$ cat config.mk
export PLATFORM = ihp-sg13g2
export DESIGN_NAME = dfr_reservoir_engine
export DESIGN_NICKNAME = d
export VERILOG_FILES = /design/src/rtl/dfr_pkg.sv /design/src/rtl/reservoir_delay_line.sv /design/src/rtl/dfr_reservoir_engine.sv
export SDC_FILE = /design/constraint.sdc
export NUM_CORES = 1
export LEC_CHECK = 0
export BUFFER_PORTS_ARGS = -buffer_cell sg13g2_buf_2
export CAP_MARGIN = 20
export CORE_ASPECT_RATIO = 0.7
export CORE_MARGIN = 20
export CORE_UTILIZATION = 59
export CTS_CLUSTER_SIZE = 5
export DETAILED_ROUTE_END_ITERATION = 8
export GPL_ROUTABILITY_DRIVEN = 1
export GPL_TIMING_DRIVEN = 0
export PLACE_DENSITY = 0.81
export SETUP_SLACK_MARGIN = 0.02
export SLEW_MARGIN = 20
export SYNTH_ARGS = -nofsm -noshare
export SYNTH_HDL_FRONTEND = slang
export SYNTH_SLANG_ARGS = --single-unit
$ cat constraint.sdc
create_clock -name clk -period 2.8 [get_ports clk]
set_input_delay 0.56 -clock clk [delete_from_list [all_inputs] [get_ports clk]]
set_output_delay 0.56 -clock clk [all_outputs]
set_load 0.02 [all_outputs]
$ cat src/rtl/dfr_pkg.sv
// Shared types, mode encodings and arithmetic helpers for the delay-feedback reservoir.
package dfr_pkg;

    typedef enum logic [1:0] {
        IDLE  = 2'd0,
        REQ   = 2'd1,
        SHIFT = 2'd2
    } state_t;

    localparam logic MODE_EXT    = 1'b0;
    localparam logic MODE_BYPASS = 1'b1;

    // Unsigned add clamped to the largest value representable in 'width' bits.
    function automatic logic [63:0] sat_add(input logic [63:0] a,
                                            input logic [63:0] b,
                                            input int unsigned width);
        logic [63:0] maxv;
        logic [63:0] sum;
        maxv = (64'd1 << width) - 64'd1;
        sum  = a + b;
        return (sum > maxv) ? maxv : sum;
    endfunction

endpackage

$ cat src/rtl/reservoir_delay_line.sv
// Shift-register of virtual-node states; node 0 is the head, node DEPTH-1 the tail.
module reservoir_delay_line #(
    parameter int unsigned DEPTH = 10,
    parameter int unsigned WIDTH = 12
) (
    input  logic             clk,
    input  logic             rst_n,
    input  logic             shift_en,
    input  logic             clear,
    input  logic [WIDTH-1:0] din,
    output logic [WIDTH-1:0] head,
    output logic [WIDTH-1:0] tail
);

    logic [WIDTH-1:0] node_q [DEPTH];

    // Clear wins over shift; a shift loads the head and moves every node one place older.
    always_ff @(posedge clk or negedge rst_n) begin
        if (!rst_n) begin
            for (int unsigned k = 0; k < DEPTH; k++) node_q[k] <= '0;
        end else if (clear) begin
            for (int unsigned k = 0; k < DEPTH; k++) node_q[k] <= '0;
        end else if (shift_en) begin
            node_q[0] <= din;
            for (int unsigned k = 1; k < DEPTH; k++) node_q[k] <= node_q[k-1];
        end
    end

    assign head = node_q[0];
    assign tail = node_q[DEPTH-1];

endmodule

$ cat src/rtl/dfr_reservoir_engine.sv
// Time-multiplexed delay-feedback reservoir: input + attenuated tail -> nonlinearity -> delay line.
module dfr_reservoir_engine
    import dfr_pkg::*;
#(
    parameter int unsigned VIRTUAL_NODES  = 10,
    parameter int unsigned IN_WIDTH       = 16,
    parameter int unsigned NODE_WIDTH     = 12,
    parameter int unsigned NL_IN_WIDTH    = 16,
    parameter int unsigned NL_OUT_WIDTH   = 16,
    parameter int unsigned FB_ALIGN       = 3,
    parameter int unsigned TIMEOUT_CYCLES = 4096,
    localparam int unsigned IDX_W = (VIRTUAL_NODES > 1) ? $clog2(VIRTUAL_NODES) : 1
) (
    input  logic                    clk,
    input  logic                    rst_n,
    input  logic                    din_valid,
    output logic                    din_ready,
    input  logic [IN_WIDTH-1:0]     din,
    input  logic                    cfg_mode,
    input  logic [3:0]              cfg_fb_shift,
    input  logic                    flush,
    output logic                    nl_req,
    output logic [NL_IN_WIDTH-1:0]  nl_data,
    input  logic                    nl_ack,
    input  logic [NL_OUT_WIDTH-1:0] nl_result,
    output logic [NODE_WIDTH-1:0]   dout,
    output logic                    dout_valid,
    output logic [IDX_W-1:0]        node_idx,
    output logic                    frame_done,
    output logic                    timeout_err
);

    localparam int unsigned CNT_W = (TIMEOUT_CYCLES > 1) ? $clog2(TIMEOUT_CYCLES) : 1;
    localparam int unsigned SUM_W = NL_IN_WIDTH + FB_ALIGN;
    localparam logic [IDX_W-1:0] IDX_LAST = IDX_W'(VIRTUAL_NODES - 1);
    localparam logic [CNT_W-1:0] CNT_TERM = CNT_W'(TIMEOUT_CYCLES - 1);

    state_t                  state_q;
    logic [NL_IN_WIDTH-1:0]  nl_data_q;
    logic                    nl_req_q;
    logic                    mode_q;
    logic [NODE_WIDTH-1:0]   res_q;
    logic [CNT_W-1:0]        cnt_q;
    logic [IDX_W-1:0]        idx_q;
    logic [IDX_W-1:0]        node_idx_q;
    logic                    dout_valid_q;
    logic                    frame_done_q;
    logic                    timeout_q;

    logic [NODE_WIDTH-1:0]   head;
    logic [NODE_WIDTH-1:0]   tail;
    logic [NODE_WIDTH-1:0]   new_node;
    logic [SUM_W-1:0]        fb;
    logic [NL_IN_WIDTH-1:0]  nl_data_d;
    logic                    transfer;
    logic                    shift_en;
    logic                    unused_bits;

    // Feedback term, saturated pre-nonlinearity sum and the value committed to the head.
    always_comb begin
        fb        = (SUM_W'(tail) << FB_ALIGN) >> cfg_fb_shift;
        nl_data_d = NL_IN_WIDTH'(sat_add(64'(din), 64'(fb), NL_IN_WIDTH));
        new_node  = (mode_q == MODE_BYPASS) ? nl_data_q[NL_IN_WIDTH-1 -: NODE_WIDTH] : res_q;
    end

    assign din_ready = rst_n && (state_q == IDLE) && !flush;
    assign transfer  = din_valid && din_ready;
    assign shift_en  = (state_q == SHIFT) && !flush;

    // Sequencing of accept / nonlinearity handshake / commit, with flush taking priority.
    always_ff @(posedge clk or negedge rst_n) begin
        if (!rst_n) begin
            state_q      <= IDLE;
            nl_data_q    <= '0;
            nl_req_q     <= 1'b0;
            mode_q       <= MODE_EXT;
            res_q        <= '0;
            cnt_q        <= '0;
            idx_q        <= '0;
            node_idx_q   <= '0;
            dout_valid_q <= 1'b0;
            frame_done_q <= 1'b0;
            timeout_q    <= 1'b0;
        end else begin
            dout_valid_q <= 1'b0;
            frame_done_q <= 1'b0;
            timeout_q    <= 1'b0;
            if (flush) begin
                state_q    <= IDLE;
                nl_req_q   <= 1'b0;
                idx_q      <= '0;
                node_idx_q <= '0;
            end else begin
                case (state_q)
                    IDLE: begin
                        if (transfer) begin
                            nl_data_q <= nl_data_d;
                            mode_q    <= cfg_mode;
                            cnt_q     <= '0;
                            if (cfg_mode == MODE_BYPASS) begin
                                state_q <= SHIFT;
                            end else begin
                                state_q  <= REQ;
                                nl_req_q <= 1'b1;
                            end
                        end
                    end
                    REQ: begin
                        if (nl_ack) begin
                            res_q    <= nl_result[NL_OUT_WIDTH-1 -: NODE_WIDTH];
                            nl_req_q <= 1'b0;
                            state_q  <= SHIFT;
                        end else if (cnt_q == CNT_TERM) begin
                            timeout_q <= 1'b1;
                            nl_req_q  <= 1'b0;
                            state_q   <= IDLE;
                        end else begin
                            cnt_q <= cnt_q + 1'b1;
                        end
                    end
                    SHIFT: begin
                        dout_valid_q <= 1'b1;
                        frame_done_q <= (idx_q == IDX_LAST);
                        node_idx_q   <= idx_q;
                        idx_q        <= (idx_q == IDX_LAST) ? '0 : idx_q + 1'b1;
                        state_q      <= IDLE;
                    end
                    default: state_q <= IDLE;
                endcase
            end
        end
    end

    reservoir_delay_line #(
        .DEPTH (VIRTUAL_NODES),
        .WIDTH (NODE_WIDTH)
    ) u_delay_line (
        .clk      (clk),
        .rst_n    (rst_n),
        .shift_en (shift_en),
        .clear    (flush),
        .din      (new_node),
        .head     (head),
        .tail     (tail)
    );

    // Only the upper NODE_WIDTH bits of the nonlinearity values feed the node state.
    assign unused_bits = ^{nl_result, nl_data_q};

    assign nl_req      = nl_req_q;
    assign nl_data     = nl_data_q;
    assign dout        = head;
    assign dout_valid  = dout_valid_q;
    assign node_idx    = node_idx_q;
    assign frame_done  = frame_done_q;
    assign timeout_err = timeout_q;

endmodule

$ cat ihp-sg13g2_excerpts/config.mk
# Some lines of ihp-sg13g2/config.mk
# The design's config.mk overrides what is set with ?=.
export DONT_USE_CELLS += \
sg13g2_lgcp_1 \
sg13g2_sighold \
sg13g2_slgcp_1 \
sg13g2_dfrbp_2
export IO_PLACER_V ?= Metal2
export IO_PLACER_H ?= Metal3
export MIN_ROUTING_LAYER    ?= Metal2
export MAX_ROUTING_LAYER    ?= Metal5
$ cat ihp-sg13g2_excerpts/tech.lef
# Some lines of ihp-sg13g2/lef/sg13g2_tech.lef
LAYER Metal1
  TYPE ROUTING ;
  DIRECTION HORIZONTAL ;
  PITCH 0.42 ;
  WIDTH 0.16 ;
END Metal1
LAYER Metal2
  TYPE ROUTING ;
  DIRECTION VERTICAL ;
  PITCH 0.48 ;
  WIDTH 0.20 ;
END Metal2
LAYER Metal3
  TYPE ROUTING ;
  DIRECTION HORIZONTAL ;
  PITCH 0.42 ;
  WIDTH 0.20 ;
END Metal3
LAYER Metal4
  TYPE ROUTING ;
  DIRECTION VERTICAL ;
  PITCH 0.48 ;
  WIDTH 0.20 ;
END Metal4
LAYER Metal5
  TYPE ROUTING ;
  DIRECTION HORIZONTAL ;
  PITCH 0.42 ;
  WIDTH 0.20 ;
END Metal5
# Some lines of ihp-sg13g2/lef/sg13g2_stdcell.lef
SITE CoreSite
  CLASS CORE ;
  SIZE 0.48 BY 3.78 ;
END CoreSite
$ cat ihp-sg13g2_excerpts/setRC.tcl
# Some lines of ihp-sg13g2/setRC.tcl
# Resistance in kohm and capacitance in pF, per um of wire. Final timing uses extracted values instead.
set_layer_rc -layer Metal2 -resistance 2.53519E-03 -capacitance 1.69121E-04
set_layer_rc -layer Metal3 -resistance 1.54329E-03 -capacitance 1.82832E-04
set_layer_rc -layer Metal4 -resistance 6.31424E-04 -capacitance 1.66454E-04
set_layer_rc -layer Metal5 -resistance 6.84051E-04 -capacitance 8.57431E-05
set_wire_rc -signal -resistance 2.07259E-03 -capacitance 1.73072E-04
set_wire_rc -clock -resistance 2.48603E-03 -capacitance 1.44812E-04
$ cat ihp-sg13g2_excerpts/cells.lib
/* Parts of the Liberty data used for synthesis and timing (excerpt, values as in the source).
   Cells: for some kinds of gate, the type with the most instances after synthesis (run 1). Some
   cells of the worst setup path after layout (run 1) are included. Some of that path's arcs have
   their delay table, with only the index points near the path's slews and loads. Where several
   tables fit an arc's edges, the slowest sets its delay; tables that set no delay on this path are
   left out. The other tables are samples, cut to their first index points. Everything else is left
   out. */
/* ihp-sg13g2/lib/sg13g2_stdcell_typ_1p20V_25C.lib */
library (sg13g2_stdcell_typ_1p20V_25C) {
  delay_model : table_lookup;
  capacitive_load_unit (1,pf);
  leakage_power_unit : "1pW";
  time_unit : "1ns";
  voltage_unit : "1V";
  nom_temperature : 25;
  nom_voltage : 1.2;
  operating_conditions (sg13g2_stdcell_typ_1p20V_25C) {
    process : 1;
    temperature : 25;
    voltage : 1.2;
  }
  power_lut_template (POWER_7x7ds1) {
    variable_1 : input_transition_time;
    variable_2 : total_output_net_capacitance;
  }
  lu_table_template (TIMING_DELAY_7x7ds1) {
    variable_1 : input_net_transition;
    variable_2 : total_output_net_capacitance;
  }
  power_lut_template (passive_POWER_7x1ds1) {
    variable_1 : input_transition_time;
  }
  cell (sg13g2_a22oi_1) {
    area : 10.8486;
    pin (Y) {
      direction : "output";
      function : "!((A1*A2)+(B1*B2))";
      max_capacitance : 0.3;
      timing () {
        related_pin : "A2";
        timing_sense : negative_unate;
        timing_type : combinational;
        when : "(A1 * B1)";
        cell_fall (TIMING_DELAY_7x7ds1) {
          index_1 ("0.0966, 0.174");
          index_2 ("0.001, 0.0234");
          values ( \
            "0.0785711, 0.180684", \
            "0.0991092, 0.213344" \
          );
        }
      }
    }
    pin (A1) {
      direction : "input";
      capacitance : 0.00310361;
    }
    pin (A2) {
      direction : "input";
      capacitance : 0.00309569;
    }
    pin (B1) {
      direction : "input";
      capacitance : 0.00303787;
    }
    pin (B2) {
      direction : "input";
      capacitance : 0.00301539;
    }
  }
  cell (sg13g2_and4_1) {
    area : 14.5152;
    pin (X) {
      direction : "output";
      function : "(A*B*C*D)";
      max_capacitance : 0.3;
      timing () {
        related_pin : "B";
        timing_sense : positive_unate;
        timing_type : combinational;
        cell_fall (TIMING_DELAY_7x7ds1) {
          index_1 ("0.0186, 0.0966");
          index_2 ("0.001, 0.0234, 0.039");
          values ( \
            "0.069027, 0.126704, 0.161655", \
            "0.106531, 0.165229, 0.200373" \
          );
        }
      }
    }
    pin (A) {
      direction : "input";
      capacitance : 0.00236977;
    }
    pin (B) {
      direction : "input";
      capacitance : 0.00249579;
    }
    pin (C) {
      direction : "input";
      capacitance : 0.00249119;
    }
    pin (D) {
      direction : "input";
      capacitance : 0.00249915;
    }
  }
  cell (sg13g2_buf_4) {
    area : 14.5152;
    pin (X) {
      direction : "output";
      function : "A";
      max_capacitance : 1.2;
      timing () {
        related_pin : "A";
        timing_sense : positive_unate;
        timing_type : combinational;
        cell_rise (TIMING_DELAY_7x7ds1) {
          index_1 ("0.0966, 0.174");
          index_2 ("0.001, 0.0936");
          values ( \
            "0.112562, 0.189354", \
            "0.142069, 0.221334" \
          );
        }
      }
    }
    pin (A) {
      direction : "input";
      capacitance : 0.00370215;
    }
  }
  cell (sg13g2_dfrbpq_1) {
    area : 48.9888;
    cell_leakage_power : 510.516;
    pin (Q) {
      direction : "output";
      function : "IQ";
      max_capacitance : 0.3;
    }
    pin (CLK) {
      direction : "input";
      capacitance : 0.00276968;
      internal_power () {
        rise_power (passive_POWER_7x1ds1) {
          index_1 ("0.0186, 0.0966, 0.174");
          values ( \
            "0.0110468, 0.0106605, 0.0106869" \
          );
        }
      }
    }
    pin (D) {
      direction : "input";
      capacitance : 0.00141962;
    }
    pin (RESET_B) {
      direction : "input";
      capacitance : 0.00508666;
    }
    ff (IQ,IQN) {
      clear : "RESET_B'";
      clocked_on : "CLK";
      next_state : "D";
    }
  }
  cell (sg13g2_mux4_1) {
    area : 38.1024;
    pin (X) {
      direction : "output";
      function : "(A0*(!S0*!S1))+(A1*(S0*!S1))+(A2*(!S0*S1))+(A3*(S0*S1))";
      max_capacitance : 0.3;
      timing () {
        related_pin : "S0";
        timing_sense : negative_unate;
        timing_type : combinational;
        when : "(A2 * !A3 * S1)";
        cell_fall (TIMING_DELAY_7x7ds1) {
          index_1 ("0.0186, 0.0966");
          index_2 ("0.001, 0.0234");
          values ( \
            "0.194835, 0.275779", \
            "0.234428, 0.315231" \
          );
        }
      }
    }
    pin (A0) {
      direction : "input";
      capacitance : 0.0027824;
    }
    pin (A1) {
      direction : "input";
      capacitance : 0.00275974;
    }
    pin (A2) {
      direction : "input";
      capacitance : 0.00278105;
    }
    pin (A3) {
      direction : "input";
      capacitance : 0.00284281;
    }
    pin (S0) {
      direction : "input";
      capacitance : 0.00824878;
    }
    pin (S1) {
      direction : "input";
      capacitance : 0.00501805;
    }
  }
  cell (sg13g2_nand2_1) {
    area : 7.2576;
    cell_leakage_power : 81.2456;
    pin (Y) {
      direction : "output";
      function : "!(A*B)";
      max_capacitance : 0.3;
    }
    pin (A) {
      direction : "input";
      capacitance : 0.00288593;
    }
    pin (B) {
      direction : "input";
      capacitance : 0.00297812;
    }
  }
  cell (sg13g2_nand3b_1) {
    area : 12.7008;
    pin (Y) {
      direction : "output";
      function : "!(!A_N*B*C)";
      max_capacitance : 0.3;
      timing () {
        related_pin : "A_N";
        timing_sense : positive_unate;
        timing_type : combinational;
        cell_fall (TIMING_DELAY_7x7ds1) {
          index_1 ("0.0186, 0.0966");
          index_2 ("0.001, 0.0234");
          values ( \
            "0.0761481, 0.214057", \
            "0.107709, 0.245637" \
          );
        }
      }
    }
    pin (A_N) {
      direction : "input";
      capacitance : 0.00222256;
    }
    pin (B) {
      direction : "input";
      capacitance : 0.00297309;
    }
    pin (C) {
      direction : "input";
      capacitance : 0.00298984;
    }
  }
  cell (sg13g2_nor3_1) {
    area : 9.072;
    pin (Y) {
      direction : "output";
      function : "!(A+B+C)";
      max_capacitance : 0.3;
      timing () {
        related_pin : "B";
        timing_sense : negative_unate;
        timing_type : combinational;
        cell_fall (TIMING_DELAY_7x7ds1) {
          index_1 ("0.0186, 0.0966");
          index_2 ("0.001, 0.0234, 0.039");
          values ( \
            "0.0273602, 0.0768107, 0.110157", \
            "0.0555303, 0.123415, 0.159222" \
          );
        }
      }
    }
    pin (A) {
      direction : "input";
      capacitance : 0.00301098;
    }
    pin (B) {
      direction : "input";
      capacitance : 0.00302226;
    }
    pin (C) {
      direction : "input";
      capacitance : 0.00289876;
    }
  }
  cell (sg13g2_o21ai_1) {
    area : 9.072;
    cell_leakage_power : 126.64;
    pin (Y) {
      direction : "output";
      function : "!((A1+A2)*B1)";
      max_capacitance : 0.3;
      internal_power () {
        related_pin : "B1";
        rise_power (POWER_7x7ds1) {
          index_1 ("0.0186, 0.0966");
          index_2 ("0.001, 0.0234, 0.039");
          values ( \
            "0.00172614, 0.00224959, 0.00224182", \
            "0.00156982, 0.00200902, 0.00204874" \
          );
        }
      }
    }
    pin (A1) {
      direction : "input";
      capacitance : 0.00337155;
    }
    pin (A2) {
      direction : "input";
      capacitance : 0.0033406;
    }
    pin (B1) {
      direction : "input";
      capacitance : 0.00320963;
    }
  }
}
**The excerpt's cells in the synthesized netlist (run 1)**

Cells by type:

| cell type | number | area (µm²) |
|---|---|---|
| dfrbpq_1 | 175 | 8573.0 |
| o21ai_1 | 166 | 1506.0 |
| nand2_1 | 159 | 1154.0 |
| nand3b_1 | 17 | 215.9 |
| nor3_1 | 13 | 117.9 |
| a22oi_1 | 8 | 86.8 |
| mux4_1 | 7 | 266.7 |
| buf_4 | 3 | 43.5 |
| and4_1 | 1 | 14.5 |
| other types (27) | 473 | 4699.3 |
| total | 1022 | 16677.7 |

**Cell delays on the worst setup path of the routed design (run 1)**

Loads are pin plus wire capacitance. Wire resistance can move a delay away from a plain table lookup.

- Path type: input to register
- Arrival at the input port: 0.5600 ns

Arc by arc:

| cell type | pins | edge in and out | input wire delay (ns) | input slew (ns) | load (pF) | cell delay (ns) |
|---|---|---|---|---|---|---|
| buf_8 | A -> X | rise -> rise | 0.0001 | 0.0003 | 0.0455 | 0.0639 |
| buf_16 | A -> X | rise -> rise | 0.0009 | 0.0340 | 0.0354 | 0.0700 |
| buf_16 | A -> X | rise -> rise | 0.0006 | 0.0231 | 0.0640 | 0.0705 |
| mux4_1 | S0 -> X | rise -> fall | 0.0004 | 0.0290 | 0.0092 | 0.2297 |
| a221oi_1 | B2 -> Y | fall -> rise | 0.0001 | 0.0562 | 0.0050 | 0.1571 |
| buf_2 | A -> X | rise -> rise | 0.0001 | 0.1306 | 0.0187 | 0.1317 |
| nor3_1 | B -> Y | rise -> fall | 0.0004 | 0.0514 | 0.0035 | 0.0456 |
| a21o_1 | B1 -> X | fall -> fall | 0.0000 | 0.0534 | 0.0072 | 0.1226 |
| and4_1 | B -> X | fall -> fall | 0.0001 | 0.0387 | 0.0080 | 0.0967 |
| or4_1 | A -> X | fall -> fall | 0.0001 | 0.0378 | 0.0214 | 0.2717 |
| nand3_1 | A -> Y | fall -> rise | 0.0005 | 0.1059 | 0.0137 | 0.0993 |
| a22oi_1 | A1 -> Y | rise -> fall | 0.0003 | 0.0809 | 0.0045 | 0.0859 |
| nand3b_1 | A_N -> Y | fall -> fall | 0.0001 | 0.0701 | 0.0113 | 0.1606 |
| buf_1 | A -> X | fall -> fall | 0.0000 | 0.1182 | 0.0052 | 0.1018 |
| o21ai_1 | A1 -> Y | fall -> rise | 0.0001 | 0.0289 | 0.0110 | 0.1411 |
| a22oi_1 | A2 -> Y | rise -> fall | 0.0002 | 0.1503 | 0.0081 | 0.1277 |
| o21ai_1 | A1 -> Y | fall -> rise | 0.0001 | 0.0894 | 0.0059 | 0.1280 |
| buf_4 | A -> X | rise -> rise | 0.0001 | 0.0985 | 0.0293 | 0.1366 |
| buf_16 | A -> X | rise -> rise | 0.0003 | 0.0469 | 0.0300 | 0.0753 |
| buf_16 | A -> X | rise -> rise | 0.0004 | 0.0225 | 0.0662 | 0.0706 |
| nand2_2 | A -> Y | rise -> fall | 0.0004 | 0.0295 | 0.0040 | 0.0375 |

- Arrival: 2.9893 ns
- Data required time: 3.0427 ns
- Setup slack: 0.0534 ns

==> reports/metrics.cfg, run 1 <==
[sta]
timing.final.crit_period_ns=2.75
worst-slew-pin-transition_ns=0.369
max_freq_ghz=0.364
drv_fanout=1
maxSlewHeadroom=0.853
rsz0062_at_grt=true
fin_worst_skew_ns=0.0119
drv_slew=0
finalCritPeriodShare=0.981
hold_viol=0
final-setup-viol-count=0

[final_layout]
diodes=0
multi_input_area_sq_mm=0.00724
final_nets=1295
final_util=0.729
final-seq-area_sq_mm=0.00857
drive_gt1_frac=0.129
nFillCells=1176
finalNonFillerCells=1266
syn_to_final_growth_pct=19.3

[route]
drt_iter0_drc=426
postRouteWirelength_um=37100
ant_nets=0
firstDrtPassIters=7
wl_per_cell_um=29.3
viasPerCell=6.38
drc_errors=0
vias=8083

[power_and_ir_drop]
ir_worst_vdd_uv=7380
p_leak_nw=605
p_per_area_mw_per_mm2=335

[floorplanning]
fp.dieArea_sq_mm=0.0435
coreArea_sq_mm=0.0273
n_tap_cell=0
boundaryPins=79
initial_core_util=0.611
die_w_um=241
row_count=36
fp.dieH_um=181

[clock_network]
clock_latency_ns=0.37
clock_sinks=175
cts_root_buf=buf_8
h-tree-depth=5
cts_buffer_depth=3
cts_buffers=49
cts_tree=built
hold_buffers=0
path_clk_slew_ns=0.03

[placement]
dp_hpwl_um=27400
place_congestion=0.543
portBuffers=68
place_inst=1180

[grt]
antenna_found_initial=0
metal2_usage=0.250
grt_use_total=0.111
gr-usage-metal4=0.000496
grt_max_degree=17
grt-ovfl-total=0
grt_pass1_vias=8311
grt_pass1_wl_um=57300
grt_use_metal3=0.200
grt-busiest-layer=Metal2

[critical_path]
crit_fanout=8
cpMaxStageDelayCell=or4_1
cp_data_required_time_ns=3.04
max_stage_delay_ns=0.27
cp_common_cell=buf_16
path_class=primary input to register
cp_cell_sequence=buf_8, buf_16, buf_16, mux4_1, a221oi_1, buf_2, nor3_1, a21o_1, and4_1, or4_1, nand3_1, a22oi_1, nand3b_1, buf_1, o21ai_1, a22oi_1, o21ai_1, buf_4, buf_16, buf_16, nand2_2
crit_arrival_ns=2.99
critical_path.startpoint_type=primary input
cp-end-kind=register

[logic_synthesis]
yosys_warnings=1
synthesis.area_sq_mm=0.0167
synth_top_flop_cell=dfrbpq_1
yosys.cell_types.count=36
seq_area_frac_synth=0.514
synth.ff_latch_count=175
syn-num-nets=1064
postSynthCellCount=1022
synth.avg_cell_area_sq_um=16.3

[status]
status=finished with violations
violations=fanout limit

[worst_hold_path]
hold_path.class=register to register

[run]
max_cap_viol_count=0

-- where the power goes --
group	total, W	switching [W]	internal (W)
Clock	0.00255	0.000836	0.00171
Sequential	0.00359	0.0000671	0.00353
Combinational	0.000527	0.000297	0.000230
-- logic make-up after synthesis --
group	share of synthesized area
flops	0.514
mux	0.0498
compound gates	0.128
xor+xnor	0.0261
buf+inv	0.0539
simple gates	0.228
-- flip-flops by register name (all words and copies together) (netlist names), 4 cells and up --
signal,cells
cnt_q,12
idx_q,4
nl_data,16
node_idx,4
res_q,12
u_delay_line.head,12
u_delay_line.node_q,96
u_delay_line.tail,12
-- path summary, 6_finish.rpt --
check                                                     from                             endpoint  depth (start not counted)  slack, ns
hold reg to reg            u_delay_line.node_q[99]$_DFFE_PN0P_  u_delay_line.node_q[87]$_DFFE_PN0P_                          2       0.28
min in group asynchronous                                rst_n  u_delay_line.node_q[37]$_DFFE_PN0P_                          3       0.84
setup reg to reg             u_delay_line.tail[11]$_DFFE_PN0P_               nl_data[6]$_DFFE_PN0P_                         18       0.15
setup / recovery                               cfg_fb_shift[0]               nl_data[6]$_DFFE_PN0P_                         21       0.05
max in group asynchronous                                rst_n               nl_data[7]$_DFFE_PN0P_                          5       1.35
hold / removal             u_delay_line.node_q[99]$_DFFE_PN0P_  u_delay_line.node_q[87]$_DFFE_PN0P_                          2       0.28
-- repair_timing --
item / CTS / global route
pin swaps: 7 / 15
setup endpoints to repair: 16 / 14
setup buffers: 16 / 13
resized for setup: 17 / 13
-- critical path, delay by kind of cell --
kind	cells	cell delay, ns
AND/OR/NAND/NOR	6	0.72
AO/OA/AOI/OAI	6	0.77
multiplexers	1	0.23
buffers and inverters	8	0.72
-- cell usage in the layout, fill, tap and decap left out, drive strengths merged, types with 27 or more instances in the layout --
cell    synthesis  final
dfrbpq        175    175
nand2b        116    116
nor2           41     41
nand2         169    169
o21ai         166    166
mux2           31     31
buf            87    316
inv            23     38
a21oi          37     37
nand3          27     27
-- layer usage --
layer | routed length, um | up-vias
Metal1 | - | 4042
Metal2 | 17200 | 3772
Metal3 | 18500 | 267
Metal4 | 1390 | 2
Metal5 | 18 | -
-- Yosys cell counts, types with 9 or more instances --
cell type | number | share of area
mux2_1 | 30 | 0.033
a21oi_1 | 36 | 0.020
nand2b_1 | 116 | 0.063
nand2_1 | 159 | 0.069
xor2_1 | 9 | 0.0078
inv_1 | 23 | 0.0075
nor2_1 | 40 | 0.017
nor2b_1 | 24 | 0.013
and2_1 | 12 | 0.0065
nand2_2 | 10 | 0.0065
o21ai_1 | 166 | 0.090
buf_1 | 74 | 0.032
nand3_1 | 27 | 0.015
xnor2_1 | 21 | 0.018
nand3b_1 | 17 | 0.013
nor3_1 | 13 | 0.0071
dfrbpq_1 | 175 | 0.51
-- cell type report --
cell class              instances  share of cell area
inverters                      23             0.00629
clock inverters                15             0.00410
multi-input cells             737               0.364
plain buffers                  86              0.0392
flip-flops and latches        175               0.431
clock buffers                  49              0.0756
repair buffers                181              0.0801
-- stage by stage --
stage / hold WS (ns) / TNS (ns) / worst slack (ns) / power, W / area (sq um)
after floorplan: 0.263 / 0 / 0.182 / 0.00390 / 16700
after global placement: 0.266 / -35.21 / -0.750 / 0.00410 / 17300
after detailed placement: 0.273 / -8.91 / -0.723 / 0.00412 / 17900
after CTS: 0.269 / 0 / 0.0310 / 0.00665 / 19700
after global routing: 0.279 / -1.03 / -0.102 / 0.00682 / 19900
final: 0.277 / 0 / 0.0534 / 0.00667 / 19900
No activity file was read; power rests on OpenSTA's default activity.
==> run 2: changes to the inputs <==
ABC_AREA = 1   (was unset)
PLACE_DENSITY = 0.82   (was 0.81)
clock period = 3.05 ns   (was 2.8 ns; I/O delays follow)
==> reports/metrics.cfg, run 2 <==
[route]
dr_wl_metal4_um=958
ant_nets=0
firstDrtPassIters=4
drt_iter0_drc=323
drc_errors=0
viasPerCell=5.89
postRouteWirelength_um=30700
metal3_wirelength_um=14900
vias=6819
wl_per_cell_um=26.6
wl_metal2_um=14900

[critical_path]
path_class=primary input to register
cp-end-kind=register
r2r_slack_ns=0.46
worstSetupStartpoint=cfg_fb_shift[0]
max_stage_delay_ns=0.18
cpMaxStageDelayCell=o21ai_1
cp_data_required_time_ns=3.29
critical_path.startpoint_type=primary input
rr_endpoint=nl_data[7]$_DFFE_PN0P_
cp_common_cell=nand2_2
r2r_start=u_delay_line.tail[11]$_DFFE_PN0P_
crit_path_end=nl_data[7]$_DFFE_PN0P_
crit_fanout=8
rr_worst_depth=28
crit_arrival_ns=3.12

[final_layout]
nFillCells=1068
final_common_cell=nand2_1
syn_to_final_growth_pct=18.9
drive_gt1_frac=0.138
largest_register=u_delay_line.node_q
largest_reg_flops=96
stdcell_area_sq_mm=0.0178
diodes=0
final_nets=1186
layout_common_cells=195 x nand2_1, 175 x dfrbpq_1, 149 x o21ai_1
finalNonFillerCells=1157

[logic_synthesis]
synth_top_area_frac=0.573
synth_top_flop_cell=dfrbpq_1
yosysMostFrequentCell=nand2_1
yosys.cell_types.count=30
seq_area_frac_synth=0.573
syn-num-nets=984
synthesis.area_sq_mm=0.0150
yosys_warnings=1
synth_area_leaders=dfrbpq_1 57%, nand2_1 9.5%, o21ai_1 9.0%
yosys.area.top_type=dfrbpq_1
synth.avg_cell_area_sq_um=15.9
postSynthCellCount=942
synth.ff_latch_count=175
synth_common_cells=195 x nand2_1, 175 x dfrbpq_1, 149 x o21ai_1

[grt]
grt_use_total=0.102
antenna_found_initial=0
grt-ovfl-total=0
grt_pass1_vias=7079
grt_max_degree=17
grt_pass1_wl_um=47700

[sta]
finalCritPeriodShare=0.944
timing.final.crit_period_ns=2.88
finalWorstSetupSlack_ns=0.170
hold_viol=0
drv_fanout=1
drv_slew=0
final-setup-viol-count=0
rsz0062_at_grt=false
max_freq_ghz=0.347
fin_worst_skew_ns=0.00649
maxSlewHeadroom=0.894
worst-slew-pin-transition_ns=0.265

[floorplanning]
coreArea_sq_mm=0.0244
n_tap_cell=0
initial_core_util=0.613
fp.dieH_um=173
boundaryPins=79
row_count=34
die_w_um=230
fp.dieArea_sq_mm=0.0399

[power_and_ir_drop]
ir_worst_vdd_uv=3460
pwr-share-seq=0.540
p_switching_w=0.00110
p_int_w=0.00498
p_comb_frac=0.077
p_sw_frac=0.181
total_power_w=0.00608
p_per_area_mw_per_mm2=342
p_leak_nw=541
clkPwrFrac=0.383

[status]
status=finished with violations
violations=fanout limit

[placement]
dp_hpwl_um=23500
place_inst=1090
placed_area_sq_mm=0.0162
portBuffers=72
post-place-ws_ns=-0.481
place_congestion=0.524

[clock_network]
clock_sinks=175
clock_latency_ns=0.37
cts_root_buf=buf_8
hold_buffers=0
cts_buffer_depth=3
cts_tree=built
cts_buffers=49
h-tree-depth=5
path_clk_slew_ns=0.03

[run]
max_cap_viol_count=0

[worst_hold_path]
hold_depth=2
hold_path.class=register to register

run 2: cell count changes in the layout (fill, tap and decap cells not counted), moves of 17 or more:
cell      previous run  this run
buf_1              175       124
o21ai_1            166       149
nand3_1             27        51
nand2_1            158       195
nand2b_1           116        23
mux2_1              28        10
inv_1               38       129
run 2: kinds of logic (layout without fill, tap and decap cells):
logic type      count (synthesis)  in the layout  synth area share
buf+inv                       171            386            0.0764
simple gates                  372            372             0.199
mux                            10             10            0.0121
flops                         175            175             0.573
xor+xnor                       14             14            0.0136
compound gates                200            200             0.126
run 2: power by group through the flow:
stage / sequential (W) / clock (W) / combinational, W
2_1_floorplan: 0.00333 / 0 / 0.000231
3_3_place_gp: 0.00332 / 0 / 0.000421
3_5_place_dp: 0.00331 / 0 / 0.000458
4_1_cts: 0.00329 / 0.00233 / 0.000464
5_1_grt: 0.00329 / 0.00242 / 0.000509
6_report: 0.00329 / 0.00233 / 0.000467
run 2: how the worst min path moves through the flow:
stage                                   startpoint                                  end
3_3_place_gp   u_delay_line.node_q[51]$_DFFE_PN0P_  u_delay_line.node_q[39]$_DFFE_PN0P_
5_1_grt        u_delay_line.node_q[55]$_DFFE_PN0P_  u_delay_line.node_q[43]$_DFFE_PN0P_
4_1_cts        u_delay_line.node_q[55]$_DFFE_PN0P_  u_delay_line.node_q[43]$_DFFE_PN0P_
6_report       u_delay_line.node_q[55]$_DFFE_PN0P_  u_delay_line.node_q[43]$_DFFE_PN0P_
2_1_floorplan                 cnt_q[6]$_DFFE_PN0P_                 cnt_q[6]$_DFFE_PN0P_
3_5_place_dp   u_delay_line.node_q[28]$_DFFE_PN0P_  u_delay_line.node_q[16]$_DFFE_PN0P_
run 2: final cells by class:
cell class,instances,area [sq um],area share
Clock inverter,15,81.6,0.00459
Clock buffer,49,1500,0.0845
Multi-Input combinational cell,596,5250,0.295
Timing Repair Buffer,151,1240,0.0699
Sequential cell,175,8570,0.482
Inverter,115,631,0.0355
Buffer,56,512,0.0287
run 2: per-stage QoR:
| stage | utilization | hold slack [ns] | TNS, ns |
|---|---|---|---|
| global placement | 0.639 | 0.273 | -13.42 |
| finish | 0.729 | 0.283 | 0 |
| CTS | 0.727 | 0.274 | 0 |
| global route | 0.729 | 0.284 | 0 |
| floorplan | - | 0.265 | 0 |
| detailed placement | 0.662 | 0.275 | -5.09 |
run 2: worst max-delay path: cells and delay by family:
| kind | cells | cell delay, ns |
|---|---|---|
| simple gates | 24 | 1.67 |
| buf+inv | 6 | 0.58 |
| compound gates | 2 | 0.25 |
run 2: layer usage:
layer / up-vias / part of all wire / track usage
Metal5: - / 0.0014 / 0
Metal2: 3086 / 0.48 / 0.229
Metal4: 2 / 0.031 / 0.000966
Metal1: 3580 / - / -
Metal3: 151 / 0.48 / 0.181
run 2: what timing repair did:
item                                    4_1_cts  5_1_grt
resized for setup                             2        4
hold endpoints to repair                      0        0
pin swaps                                     0        2
endpoints found under the setup margin        8       10
setup buffers                                 0        3
==> run 3: changes to the inputs <==
clock period = 3.44 ns   (was 3.05 ns; I/O delays follow)
==> reports/metrics.cfg, run 3 (synthesis gave the netlist of run 2 again) <==
[critical_path]
crit_fanout=8
max_stage_delay_ns=0.20
cp_common_cell=nand2_2
rr_endpoint=nl_data[7]$_DFFE_PN0P_
r2r_slack_ns=0.70
rr_worst_depth=28
cp-end-kind=register
cp_data_required_time_ns=3.68
r2r_start=u_delay_line.tail[11]$_DFFE_PN0P_
path_class=primary input to register
crit_arrival_ns=3.46
critical_path.startpoint_type=primary input
cpMaxStageDelayCell=o21ai_1

[placement]
dp_hpwl_um=23500
place_congestion=0.524
placed_area_sq_mm=0.0162
post-place-ws_ns=-0.169
portBuffers=72
place_inst=1090

[final_layout]
nFillCells=1064
syn_to_final_growth_pct=18.7
drive_gt1_frac=0.136
final_nets=1183
largest_reg_flops=96
diodes=0
stdcell_area_sq_mm=0.0178
finalNonFillerCells=1154
final_util=0.727
final_common_cell=nand2_1
layout_common_cells=195 x nand2_1, 175 x dfrbpq_1, 149 x o21ai_1
largest_register=u_delay_line.node_q

[clock_network]
h-tree-depth=5
clock_sinks=175
clock_latency_ns=0.37
cts_buffer_depth=3
cts_tree=built
path_clk_slew_ns=0.03
cts_root_buf=buf_8
cts_buffers=49

[route]
drc_errors=0
wl_per_cell_um=26.6
drt_iter0_drc=298
ant_nets=0
firstDrtPassIters=4
postRouteWirelength_um=30600
vias=6857
viasPerCell=5.94

[status]
status=finished with violations
violations=fanout limit

[sta]
drv_fanout=1
finalCritPeriodShare=0.937
worst-slew-pin-transition_ns=0.262
hold_viol=0
timing.final.crit_period_ns=3.22
rsz0062_at_grt=false
finalWorstSetupSlack_ns=0.218
max_freq_ghz=0.310
fin_worst_skew_ns=0.00716
final-setup-viol-count=0
drv_slew=0
maxSlewHeadroom=0.896

[grt]
grt-ovfl-total=0
grt_pass1_vias=7074
grt_use_total=0.102
antenna_found_initial=0
grt_pass1_wl_um=47700
grt_max_degree=17

[floorplanning]
fp.dieH_um=173
fp.dieArea_sq_mm=0.0399
initial_core_util=0.613
coreArea_sq_mm=0.0244
die_w_um=230
row_count=34
n_tap_cell=0
boundaryPins=79

[power_and_ir_drop]
ir_worst_vdd_uv=3060
p_per_area_mw_per_mm2=303
total_power_w=0.00539
p_leak_nw=544

[worst_hold_path]
hold_path.class=register to register
holdCritStartpoint=u_delay_line.node_q[55]$_DFFE_PN0P_
hold_depth=2
holdPathEnd=u_delay_line.node_q[43]$_DFFE_PN0P_

[run]
max_cap_viol_count=0

run 3: power breakdown:
part | switching, W | internal (W)
combinational | 0.000259 | 0.000153
sequential | 0.0000439 | 0.00287
clock | 0.000669 | 0.00139
total | 0.000971 | 0.00442
run 3: per-stage QoR:
stage	setup TNS [ns]	hold slack, ns
floorplan	0	0.265
global placement	-3.69	0.273
detailed placement	-1.28	0.275
CTS	0	0.274
global route	0	0.284
finish	0	0.284
run 3: metal layers:
metal   vias to the layer above  wire, um  track usage
Metal5                        -         4            0
Metal4                        2      1040     0.000966
Metal3                      167     14900        0.181
Metal2                     3111     14700        0.229
Metal1                     3577         -            -
run 3: worst max path at each step:
stage / startpoint / to / slack, ns
2_1_floorplan: cfg_fb_shift[0] / nl_data[5]$_DFFE_PN0P_ / 0.73
3_3_place_gp: rst_n / cnt_q[6]$_DFFE_PN0P_ / -0.27
3_5_place_dp: cfg_fb_shift[0] / nl_data[8]$_DFFE_PN0P_ / -0.17
4_1_cts: cfg_fb_shift[0] / nl_data[8]$_DFFE_PN0P_ / 0.19
5_1_grt: cfg_fb_shift[0] / nl_data[12]$_DFFE_PN0P_ / 0.03
6_report: cfg_fb_shift[0] / nl_data[7]$_DFFE_PN0P_ / 0.22
run 3: critical path, delay by kind of cell:
kind,cells,cell delay (ns)
AOI/OAI and AO/OA,2,0.30
buffers and inverters,6,0.77
and+or+nand+nor,24,1.70
run 3: area by class of cell:
class                      instances  area, sq um  area share
timing repair buffer             148         1210      0.0679
clock buffer                      49         1500      0.0847
sequential                       175         8570       0.483
buffer                            56          512      0.0288
clock inverter                    15         81.6     0.00460
inverter                         115          631      0.0356
multi-input combinational        596         5250       0.296
run 3: repair_timing:
| action | in CTS | in global routing |
|---|---|---|
| resized for setup | 0 | 1 |
| hold buffers | 0 | 0 |
| setup buffers | 0 | 0 |
| setup endpoints to repair | 0 | 8 |
